===== src/rtl/load_store_unit.sv =====
// load_store_unit -- MEM-stage load/store responder.
//
// Turns one load or store per instruction into a req/gnt/rvalid transaction
// on the data-memory port. Builds byte enables and lane-replicated store
// data, extracts and sign/zero-extends load data, rejects misaligned or
// illegal accesses, and stalls the pipeline until the access completes.
//
// Optional build macro: LSU_TIMEOUT_EN
//   When defined, a watchdog aborts an access that spends TIMEOUT_CYCLES
//   cycles in REQ/WAIT. The access then completes with access_err and
//   rdata_valid, and loads return 0.
//
// Ports:
//   clk, rst_n        clock (rising edge), asynchronous active-low reset
//   mem_read          load request from control
//   mem_write         store request from control
//   funct3            size/sign: 000 B, 001 H, 010 W, 100 BU, 101 HU
//   addr              effective byte address
//   wdata             store data
//   stall             hold pipeline (inputs stable while high)
//   rdata             extended load result
//   rdata_valid       one-cycle pulse, access complete
//   access_err        one-cycle pulse, illegal/misaligned access or timeout
//   dm_req/dm_we/dm_be/dm_addr/dm_wdata   data-memory request
//   dm_gnt            request accepted this cycle
//   dm_rvalid/dm_rdata  read response
module load_store_unit #(
  parameter int unsigned TIMEOUT_CYCLES = 64
) (
  input  logic        clk,
  input  logic        rst_n,
  input  logic        mem_read,
  input  logic        mem_write,
  input  logic [2:0]  funct3,
  input  logic [31:0] addr,
  input  logic [31:0] wdata,
  output logic        stall,
  output logic [31:0] rdata,
  output logic        rdata_valid,
  output logic        access_err,
  output logic        dm_req,
  output logic        dm_we,
  output logic [3:0]  dm_be,
  output logic [31:0] dm_addr,
  output logic [31:0] dm_wdata,
  input  logic        dm_gnt,
  input  logic        dm_rvalid,
  input  logic [31:0] dm_rdata
);

  typedef enum logic [1:0] {
    S_IDLE = 2'd0,
    S_REQ  = 2'd1,
    S_WAIT = 2'd2,
    S_DONE = 2'd3
  } state_t;

  state_t      state;
  logic [1:0]  off_q;
  logic [2:0]  f3_q;
  logic        load_q;

  logic        access;
  logic        illegal;
  logic [3:0]  be_c;
  logic [31:0] wdata_c;
  logic [31:0] lane;
  logic [31:0] ext;
  logic        tmo_hit;

  if (TIMEOUT_CYCLES == 0) begin : g_tmo_chk
    $error("load_store_unit: TIMEOUT_CYCLES must be nonzero");
  end

  // Request decode: legality, byte enables and store-lane replication.
  // A simultaneous read and write is treated as a read.
  always_comb begin
    access  = mem_read | mem_write;
    illegal = 1'b0;
    if (mem_read) begin
      illegal = (funct3 == 3'b011) || (funct3[2:1] == 2'b11);
    end else begin
      illegal = (funct3 >= 3'b011);
    end
    if (funct3[1:0] == 2'b01 && addr[0]) begin
      illegal = 1'b1;
    end
    if (funct3[1:0] == 2'b10 && addr[1:0] != 2'b00) begin
      illegal = 1'b1;
    end

    be_c    = 4'b1111;
    wdata_c = wdata;
    case (funct3[1:0])
      2'b00: begin
        be_c    = 4'b0001 << addr[1:0];
        wdata_c = {4{wdata[7:0]}};
      end
      2'b01: begin
        be_c    = addr[1] ? 4'b1100 : 4'b0011;
        wdata_c = {2{wdata[15:0]}};
      end
      default: begin
        be_c    = 4'b1111;
        wdata_c = wdata;
      end
    endcase
  end

  // Load data: shift the addressed lane down, then extend per saved funct3.
  always_comb begin
    lane = dm_rdata >> {off_q, 3'b000};
    case (f3_q)
      3'b000:  ext = {{24{lane[7]}}, lane[7:0]};
      3'b100:  ext = {24'h0, lane[7:0]};
      3'b001:  ext = {{16{lane[15]}}, lane[15:0]};
      3'b101:  ext = {16'h0, lane[15:0]};
      default: ext = dm_rdata;
    endcase
  end

  // Stall is raised combinationally on the IDLE cycle of a legal access so
  // the pipeline holds before the request is even registered.
  always_comb begin
    stall = rst_n && ((state == S_REQ) || (state == S_WAIT) ||
                      ((state == S_IDLE) && access && !illegal));
  end

`ifdef LSU_TIMEOUT_EN
  localparam int unsigned CW = $clog2(TIMEOUT_CYCLES + 1);
  logic [CW-1:0] tmo_cnt;

  always_ff @(posedge clk or negedge rst_n) begin
    if (!rst_n) begin
      tmo_cnt <= '0;
    end else if (state == S_IDLE) begin
      tmo_cnt <= '0;
    end else if (state == S_REQ || state == S_WAIT) begin
      tmo_cnt <= tmo_cnt + 1'b1;
    end
  end

  // Fires on the last permitted REQ/WAIT cycle, so the abort lands after
  // exactly TIMEOUT_CYCLES cycles of waiting.
  always_comb begin
    tmo_hit = (state == S_REQ || state == S_WAIT) &&
              (tmo_cnt == CW'(TIMEOUT_CYCLES - 1));
  end
`else
  always_comb begin
    tmo_hit = 1'b0;
  end
`endif

  always_ff @(posedge clk or negedge rst_n) begin
    if (!rst_n) begin
      state       <= S_IDLE;
      dm_req      <= 1'b0;
      dm_we       <= 1'b0;
      dm_be       <= '0;
      dm_addr     <= '0;
      dm_wdata    <= '0;
      rdata       <= '0;
      rdata_valid <= 1'b0;
      access_err  <= 1'b0;
      off_q       <= '0;
      f3_q        <= '0;
      load_q      <= 1'b0;
    end else begin
      rdata_valid <= 1'b0;
      access_err  <= 1'b0;
      case (state)
        S_IDLE: begin
          if (access) begin
            if (illegal) begin
              access_err <= 1'b1;
            end else begin
              dm_req   <= 1'b1;
              dm_we    <= !mem_read;
              dm_be    <= be_c;
              dm_addr  <= {addr[31:2], 2'b00};
              dm_wdata <= wdata_c;
              off_q    <= addr[1:0];
              f3_q     <= funct3;
              load_q   <= mem_read;
              state    <= S_REQ;
            end
          end
        end
        S_REQ: begin
          if (dm_gnt) begin
            dm_req <= 1'b0;
            if (load_q) begin
              state <= S_WAIT;
            end else begin
              state       <= S_DONE;
              rdata_valid <= 1'b1;
            end
          end else if (tmo_hit) begin
            dm_req      <= 1'b0;
            state       <= S_DONE;
            rdata_valid <= 1'b1;
            access_err  <= 1'b1;
            if (load_q) begin
              rdata <= '0;
            end
          end
        end
        S_WAIT: begin
          if (dm_rvalid) begin
            rdata       <= ext;
            state       <= S_DONE;
            rdata_valid <= 1'b1;
          end else if (tmo_hit) begin
            state       <= S_DONE;
            rdata_valid <= 1'b1;
            access_err  <= 1'b1;
            rdata       <= '0;
          end
        end
        default: begin
          state <= S_IDLE;
        end
      endcase
    end
  end

  a_no_read_write: assert property (@(posedge clk) disable iff (!rst_n)
    !((state == S_IDLE) && mem_read && mem_write));

endmodule


===== config.mk =====
export PLATFORM = asap7
export DESIGN_NAME = load_store_unit
export DESIGN_NICKNAME = d
export VERILOG_FILES = /design/src/rtl/load_store_unit.sv
export SDC_FILE = /design/constraint.sdc
export NUM_CORES = 1
export LEC_CHECK = 0
export BUFFER_PORTS_ARGS = -buffer_cell BUFx2_ASAP7_75t_R
export CORE_MARGIN = 1
export CORE_UTILIZATION = 57
export CORNER = BC
export CTS_CLUSTER_DIAMETER = 15
export DETAILED_ROUTE_END_ITERATION = 10
export PLACE_DENSITY_LB_ADDON = 0.15
export SYNTH_ARGS = -nofsm -noshare
export SYNTH_HDL_FRONTEND = slang
export SYNTH_SLANG_ARGS = --single-unit

===== constraint.sdc =====
# times in ps, capacitances in fF
create_clock -name clk -period 320 [get_ports clk]
set_input_delay 0 -clock clk [delete_from_list [all_inputs] [get_ports clk]]
set_output_delay 0 -clock clk [all_outputs]
set_load 1 [all_outputs]

==> results of run 1 <==
[state kept, by name, summed over array words and instances (netlist names)]
name	cells
dm_wdata	32
rdata	32
dm_addr	30
dm_be	4
f3_q	3
off_q	2
state	2
access_err	1
dm_req	1
dm_we	1
load_q	1
rdata_valid	1
[worst max-delay path: stages (launching register included)]
cell and delay, ps:
DFFASRHQNx1 61, OA21x2 23, NAND2x1 15, AOI21x1 39
BUFx3 38, OA211x2 35, BUFx2 15, AOI21x1 8
BUFx2 16
[timing repair]
| item | 4_1_cts | 5_1_grt |
|---|---|---|
| hold buffers | 214 | 70 |
| setup buffers | 0 | 0 |
| resized for setup | 0 | 0 |
| endpoints found under the hold margin | 219 | 41 |
[cell usage in the layout (no fill, tap or decap), drive strengths merged]
cell | synthesis | layout
AND2 | 77 | 77
AND3 | 22 | 22
AND4 | 1 | 1
AO21 | 89 | 89
AO211 | 1 | 1
AO221 | 8 | 8
AOI21 | 20 | 20
BUF | 44 | 513
CKINVDC | 0 | 1
DFFASRHQN | 110 | 110
INV | 145 | 149
NAND2 | 25 | 25
NOR2 | 3 | 3
OA21 | 19 | 19
OA211 | 47 | 47
OA22 | 8 | 8
OR2 | 16 | 16
OR3 | 35 | 35
OR4 | 1 | 1
TIEHI | 1 | 110
TIELO | 1 | 2
XOR2 | 1 | 1
[per-layer routing]
metal  part of all wire [%]  vias up  GRT usage, %
M1                        -     3205             -
M5                      6.0        0         5.521
M2                       27     4529         28.67
M3                       53      889         30.42
M7                        0        -             0
M4                       14      169         4.602
M6                        0        0             0
[where the power goes]
group	leakage [nW]	internal (mW)	switching, mW
Combinational	54.6	0.772	0.639
Clock	1.42	0.115	0.187
Sequential	12.8	0.861	0.140
[kinds of logic after synthesis]
group	share of synthesized area (%)
AO/OA/AOI/OAI	22.80
XOR/XNOR	0.1819
buffers and inverters	11.72
flip-flops	47.30
other	0.09922
AND/OR/NAND/NOR	17.89
[through the flow]
| step | instances | cell area [um2] | utilization [%] | power [mW] |
|---|---|---|---|---|
| after floorplan | 784 | 92.98 | - | 1.919 |
| after global placement | 1048 | 107.8 | 71.78 | 2.252 |
| after detailed placement | 1048 | 107.8 | 71.78 | 2.265 |
| after CTS | 1278 | 125.4 | 83.49 | 2.642 |
| after global routing | 1348 | 130.5 | 86.89 | 2.786 |
| final | 1348 | 130.5 | 86.89 | 2.713 |
[cell type report]
| cell class | count | area [um2] | area share, % |
|---|---|---|---|
| sequential | 110 | 41.70 | 31.94 |
| timing repair buffer | 502 | 36.87 | 28.24 |
| multi-input combinational | 373 | 36.06 | 27.62 |
| inverter | 145 | 6.401 | 4.903 |
| tie | 112 | 4.899 | 3.753 |
| tap | 90 | 2.624 | 2.010 |
| clock buffer | 11 | 1.327 | 1.016 |
| clock inverter | 5 | 0.6707 | 0.5137 |
[final timing paths]
path / endpoint / slack [ps] / depth (start not counted)
worst max-delay path: dm_wdata[22] / 54 / 8
worst min-delay path: dm_be[1] / 1 / 5
worst max register to register: dm_wdata[22] / 54 / 8
worst min register to register: dm_be[0] / 40 / 1
max in group asynchronous: rdata[5] / 239 / 7
min in group asynchronous: dm_wdata[23] / 9 / 7
==> impl_metrics.yaml, run 1 <==
floorplan:
  ios: 210
  die_x_um: 14.44
  chipHeight_um: 14.44
  coreArea_um2: 150.2
  fp-row-count: 45
  start_util_pct: 58.68
  dieArea_um2: 208.4
timing:
  max-slew-margin-rel_pct: 45.25
  worstMarginPinSlew_ps: 175.2
  rsz0062_at_grt: "no"
  fmax_ghz: 3.753
  fin_crit_sh_pct: 83.26
  hold_viol_final: 0
  setup_viol: 0
  fin_tns_setup_ps: 0
  slew_violations: 0
  layout_setup_ws_ps: 53.58
  finalCriticalPeriod_ps: 266.4
  hold_slack_ps: 0.9752
  skew_ps: 3.894
cells_and_area:
  diodes: 0
  drive_gt1_share_pct: 54.85
  fin_nets: 1358
  fill_cells: 574
  area_delta_synth_final_pct: 48.07
synthesis:
  netlist_instances: 674
  ys_seq_area_share_pct: 47.30
  synthFlopType: "DFFASRHQNx1"
  syn_area_per_cell_um2: 0.1308
  synth_area_um2: 88.17
  synth.most_common_cell: "INVx1"
  ys_top_cells_by_count: "INVx1 (143), DFFASRHQNx1 (110), AO21x1 (89)"
  yosys-top-cells-area: "DFFASRHQNx1 (47%), AO21x1 (8.8%), AND2x2 (7.6%)"
  yosysWarnings: 1
  synth_top_area_share_pct: 47.30
  synthArstFlopShare_pct: 100.0
  ys_seq_elements: 110
  synthDistinctLibCells: 26
  synth_top_area_cell: "DFFASRHQNx1"
detailed_routing:
  vias_per_cell: 6.522
  vias: 8792
  drt-wirelength-per-cell_um: 1.970
  wl_m4_um: 383
  dr_wl_m3_um: 1397
  drc_errors: 0
  drtIter0Drc: 194
  detail-route-antenna-nets: 0
  wl_um: 2655
  dr.pass1.iters: 4
  wl_m2_um: 713
worst_hold_path:
  hold_path_startpoint: "addr[1]"
  hp-class: "primary input to flop"
grt:
  grt_pass1_wl_um: 3784
  track_usage_pct: 14.15
  grt_overflow: 0
  grt_pass1_vias: 7716
  grt_max_degree: 59
clock_network:
  numCtsBuffers: 9
  clk_pin_slew_ps: 24
  cts-htree-levels: 3
  cts_tree: "built"
  worstSkewPairLatency_ps: 51
  clkSinkCount: 110
  cts_buffer_depth: 2
  root_buffer: "BUFx4"
placed_design:
  io_buffers: 207
  pre_cts_slack_ps: 82.57
  finalWeightedCongestion: 0.5901
  dp_hpwl_um: 1534
setup_path:
  cp-end-kind: "flop"
  cp.arrival_ps: 309
  start_kind: "flop"
  worstPathRequired_ps: 362
  path_max_fanout: 20
  r2r_start: "state[0]"
  critPathKind: "flop to flop"
  critPathLaunch: "state[0]"
power_and_ir_drop:
  powerDensity_nw_per_um2: 20780
  peakVddDrop_mv: 5.638
  leakage_nw: 68.79
outcome:
  status: "finished, final reports clean"
flow_run:
  cap_violations: 0
Power figures use the tool's default switching activity.
==> run 2, diff against run 1 <==
- ABC_AREA: default -> 1
- CORE_UTILIZATION: 57 -> 49
- clock period: 320 -> 240 ps (I/O delays scaled with it)
==> run 2 against run 1 <==
Compared with the run above: synthesized cell count increased by 7.4%; core utilization decreased by 11 points; die area increased by 21%; first-iteration DRC count decreased by 11%; total power increased by 52%; non-clock buffer count increased by 90; synthesized area increased by 6.6%; clock-buffer cell count decreased by 2; clock power increased by 28%; maximum frequency increased by 17%; setup slack got worse by 41 ps; flip-flop and latch count unchanged; critical path type unchanged; highest routed layer unchanged.
==> impl_metrics.yaml, run 2 <==
timing:
  hold_viol_final: 0
  rsz0062_at_grt: "no"
  worstMarginPinSlew_ps: 147.7
  skew_ps: 3.892
  finalCriticalPeriod_ps: 227.0
  fin_crit_sh_pct: 94.58
  setup_viol: 0
  fin_tns_setup_ps: 0
  fmax_ghz: 4.405
  max-slew-margin-rel_pct: 53.84
  slew_violations: 0
floorplan:
  dieArea_um2: 251.2
  coreArea_um2: 190.4
  die_x_um: 15.85
  fp-row-count: 51
  start_util_pct: 49.38
  ios: 210
  chipHeight_um: 15.85
clock_network:
  clkSinkCount: 110
  numCtsBuffers: 9
  cts-htree-levels: 3
  postCtsSetupRepairBufs: 0
  clk_pin_slew_ps: 28
  cts_buffer_depth: 2
  worstSkewPairLatency_ps: 51
  ctsResizeCount: 0
  root_buffer: "BUFx4"
  cts_tree: "built"
cells_and_area:
  fin_util_pct: 75.94
  area_delta_synth_final_pct: 53.79
  layout_common_cells: "BUFx2 (578), INVx1 (156), NAND2x1 (126), DFFASRHQNx1 (110), TIEHIx1 (110)"
  layout_commonest_cell: "BUFx2"
  reg_top3: "dm_wdata (32), rdata (32), dm_addr (30)"
  diodes: 0
  final_cell_count_no_fill: 1504
  drive_gt1_share_pct: 53.14
  fin_nets: 1502
outcome:
  status: "finished, final reports clean"
synthesis:
  yosysWarnings: 1
  ys_seq_elements: 110
  ys_top_cells_by_count: "INVx1 (156), NAND2x1 (127), DFFASRHQNx1 (110)"
  synth_top_area_cell: "DFFASRHQNx1"
  syn_area_per_cell_um2: 0.1298
  synth.most_common_cell: "INVx1"
  yosys-top-cells-area: "DFFASRHQNx1 (44%), NAND2x1 (12%), OA21x2 (9.4%)"
  ys_seq_area_share_pct: 44.36
  synthFlopType: "DFFASRHQNx1"
  synthDistinctLibCells: 25
  synth_area_um2: 94.00
  synthArstFlopShare_pct: 100.0
  netlist_instances: 724
  synth_top_area_share_pct: 44.36
setup_path:
  critPathKind: "flop to flop"
  r2r_start: "state[1]"
  cp-end-kind: "flop"
  path_max_fanout: 48
  cp.arrival_ps: 266
  worstPathRequired_ps: 279
  start_kind: "flop"
  critPathLaunch: "state[1]"
detailed_routing:
  dr.pass1.iters: 4
  drtIter0Drc: 173
  wl_m4_um: 311
  dr_wl_m3_um: 1280
  detail-route-antenna-nets: 0
  wl_m2_um: 849
  drt-wirelength-per-cell_um: 1.707
  wl_um: 2567
  vias: 8925
  vias_per_cell: 5.934
  drc_errors: 0
power_and_ir_drop:
  leakage_nw: 74.25
  peakVddDrop_mv: 8.527
  powerDensity_nw_per_um2: 28590
grt:
  grt_pass1_vias: 7906
  grt_max_degree: 54
  grt_overflow: 0
  grt_pass1_wl_um: 3704
  track_usage_pct: 11.41
worst_hold_path:
  hold_path_startpoint: "dm_rdata[24]"
  hp-class: "primary input to flop"
placed_design:
  place_inst: 1117
  io_buffers: 207
  finalWeightedCongestion: 0.5501
  dp_hpwl_um: 1562
flow_run:
  cap_violations: 0
[run 2: repair_timing]
| action | CTS | global route |
|---|---|---|
| setup endpoints to repair | 0 | 0 |
| hold buffers | 229 | 142 |
| endpoints found under the hold margin | 159 | 79 |
[run 2: logic make-up after synthesis]
group / count (synthesis) / synth area share, %
AOI/OAI and AO/OA: 221 / 26.01
buffers and inverters: 199 / 11.15
and+or+nand+nor: 192 / 18.38
DFF: 110 / 44.36
other: 2 / 0.09307
[run 2: path summary, 6_finish.rpt]
kind | slack (ps) | to | cells after the start
setup / recovery | 13 | dm_addr[25] | 7
hold / removal | 1 | rdata[24] | 6
setup reg to reg | 13 | dm_addr[25] | 7
hold reg to reg | 40 | dm_req | 1
max in group asynchronous | 182 | dm_wdata[26] | 5
min in group asynchronous | 7 | rdata[5] | 6
[run 2: final cells by class]
cell class	instances	area [um2]
clock buffers	9	0.9185
clock inverters	7	1.341
fillers	920	45.80
inverters	159	7.057
multi-input cells	413	41.79
flip-flops and latches	110	41.70
well taps	102	2.974
tie cells	112	4.899
repair buffers	592	43.89
[run 2: layer usage]
layer  part of all wire, %  track usage, %  up-vias
M7                       0               0        -
M6                       0               0        0
M5                     4.9           3.586        0
M4                      12           3.768      134
M3                      50           22.61      649
M2                      33           26.14     4683
M1                       -               -     3459
[run 2: critical path: stages (launching register included)]
cell,delay [ps]
DFFASRHQNx1,57
AND2x2,25
OA21x2,19
NAND2x2,12
BUFx6f,23
NAND2x1,20
OA21x2,18
BUFx2,14
[run 2: where the power goes]
group	internal, mW	switching (mW)
Sequential	1.19	0.205
Clock	0.119	0.270
Combinational	1.21	1.15
[run 2: through the flow]
step	setup slack, ps	hold slack, ps	area, um2	total power [mW]
global route	6.610	0.5434	144.6	4.280
CTS	13.32	-27.71	134.2	4.025
finish	13.00	1.250	144.6	4.133
detailed placement	35.81	4.186	115.3	3.406
floorplan	55.67	-16.90	98.81	2.883
global placement	38.18	4.252	115.3	3.396
==> run 3, diff against run 2 <==
- HOLD_SLACK_MARGIN: default -> 2.0
- REMOVE_ABC_BUFFERS: default -> 1
==> run 3 against run 2 <==
Compared with the run above: final area hardly changed; flip-flop and latch count stayed put; first-iteration DRC count is 14% higher; largest cell class unchanged; largest power group unchanged.
==> impl_metrics.yaml, run 3 (same netlist as run 2, synthesis figures left out) <==
outcome:
  status: "finished, final reports clean"
cells_and_area:
  reg_top3: "dm_wdata (32), rdata (32), dm_addr (30)"
  fin_util_pct: 75.87
  diodes: 0
  layout_commonest_cell: "BUFx2"
  drive_gt1_share_pct: 53.34
  design_area_um2: 144.4
  layout_common_cells: "BUFx2 (583), INVx1 (156), NAND2x1 (126), DFFASRHQNx1 (110), TIEHIx1 (110)"
  area_delta_synth_final_pct: 53.65
  fin_nets: 1510
  final_cell_count_no_fill: 1510
timing:
  fmax_ghz: 4.314
  slew_violations: 0
  max-slew-margin-rel_pct: 60.83
  fin_tns_setup_ps: 0
  fin_crit_sh_pct: 96.59
  rsz0062_at_grt: "no"
  layout_setup_ws_ps: 8.173
  hold_viol_final: 0
  setup_viol: 0
  hold_slack_ps: 1.940
  finalCriticalPeriod_ps: 231.8
  skew_ps: 4.011
  worstMarginPinSlew_ps: 125.3
detailed_routing:
  wl_m4_um: 261
  drtIter0Drc: 197
  wl_um: 2465
  vias_per_cell: 5.848
  drc_errors: 0
  vias: 8830
  wl_m2_um: 802
  dr.pass1.iters: 4
  dr_wl_m3_um: 1281
  detail-route-antenna-nets: 0
  drt-wirelength-per-cell_um: 1.632
placed_design:
  finalWeightedCongestion: 0.5507
  pre_cts_slack_ps: 38.38
  place_area_um2: 115.2
  dp_hpwl_um: 1516
  io_buffers: 207
  place_inst: 1119
setup_path:
  critPathMaxStageDelay_ps: 51
  reg2reg_slack_ps: 8
  reg2regPathDepth: 10
  critPathKind: "flop to flop"
  worstPathRequired_ps: 276
  endpoint: "rdata[14]"
  cpMaxStageDelayCell: "DFFASRHQNx1"
  critPathLaunch: "state[0]"
  cp.arrival_ps: 268
  cp-end-kind: "flop"
  r2r-end: "rdata[14]"
  start_kind: "flop"
  path_max_fanout: 48
  cpMostUsedCell: "BUFx2"
  r2r_start: "state[0]"
  path_cells: "INVx1, NOR2x1, NAND2x1, BUFx6f, AO21x1, BUFx2, AOI21x1, BUFx2, AOI21x1, BUFx2"
floorplan:
  ios: 210
  coreArea_um2: 190.4
  start_util_pct: 49.38
  fp-row-count: 51
  chipHeight_um: 15.85
  die_x_um: 15.85
  dieArea_um2: 251.2
grt:
  track_usage_pct: 10.95
  grt_max_degree: 55
  grt_overflow: 0
  grt_pass1_wl_um: 3575
  grt_pass1_vias: 7768
power_and_ir_drop:
  power_mw: 4.144
  powerDensity_nw_per_um2: 28690
  peakVddDrop_mv: 8.620
  leakage_nw: 74.46
clock_network:
  numCtsBuffers: 9
  root_buffer: "BUFx4"
  cts_tree: "built"
  cts_buffer_depth: 2
  worstSkewPairLatency_ps: 50
  cts-htree-levels: 3
  clkSinkCount: 110
  clk_pin_slew_ps: 24
worst_hold_path:
  hp-class: "primary input to asynchronous set/reset pin"
flow_run:
  cap_violations: 0
[run 3: changes by cell type in the layout (fill, tap and decap cells not counted), sizes merged]
cell	delta
BUF	+11
CKINVDC	-3
INV	-2
[run 3: worst min path at each step]
| stage | start | slack (ps) | to |
|---|---|---|---|
| CTS | wdata[31] | -26 | dm_wdata[31] |
| global placement | rst_n | 6 | dm_wdata[5] |
| detailed placement | rst_n | 6 | dm_wdata[5] |
| global route | dm_rdata[16] | 2 | rdata[0] |
| floorplan | rst_n | -17 | access_err |
| finish | rst_n | 2 | dm_wdata[5] |
[run 3: cell type report]
| cell class | instances | area (um2) |
|---|---|---|
| tap | 102 | 2.974 |
| timing repair buffer | 600 | 44.34 |
| multi-input combinational | 413 | 41.79 |
| sequential | 110 | 41.70 |
| clock buffer | 12 | 1.502 |
| inverter | 159 | 7.057 |
| fill | 973 | 45.93 |
| tie | 112 | 4.899 |
| clock inverter | 2 | 0.1750 |
[run 3: what timing repair did]
action	in CTS	in global routing
setup endpoints to repair	1	1
endpoints found under the hold margin	124	80
setup buffers	0	1
gates resized for setup	1	1
hold buffers	228	148
[run 3: power by group]
part           internal, mW  leakage (nW)  total (mW)  switching, mW
Sequential             1.19          13.1        1.39          0.206
Clock                 0.162          1.35       0.386          0.225
Combinational          1.22          60.0        2.37           1.14
Total                  2.57          74.5        4.14           1.57
[run 3: critical path: cells and delay by family, from the launching register on]
kind                   cells  cell delay (ps)
buffers and inverters      5               83
DFF                        1               51
and+or+nand+nor            2               34
AOI/OAI and AO/OA          3               33
[run 3: metal layers]
metal  up-vias  GRT usage, %  share of wire (%)
M1        3473             -                  -
M2        4678         23.57                 33
M3         539         22.52                 52
M4         140         3.737                 11
M5           0         3.883                4.9
M6           0             0                  0
M7           -             0                  0
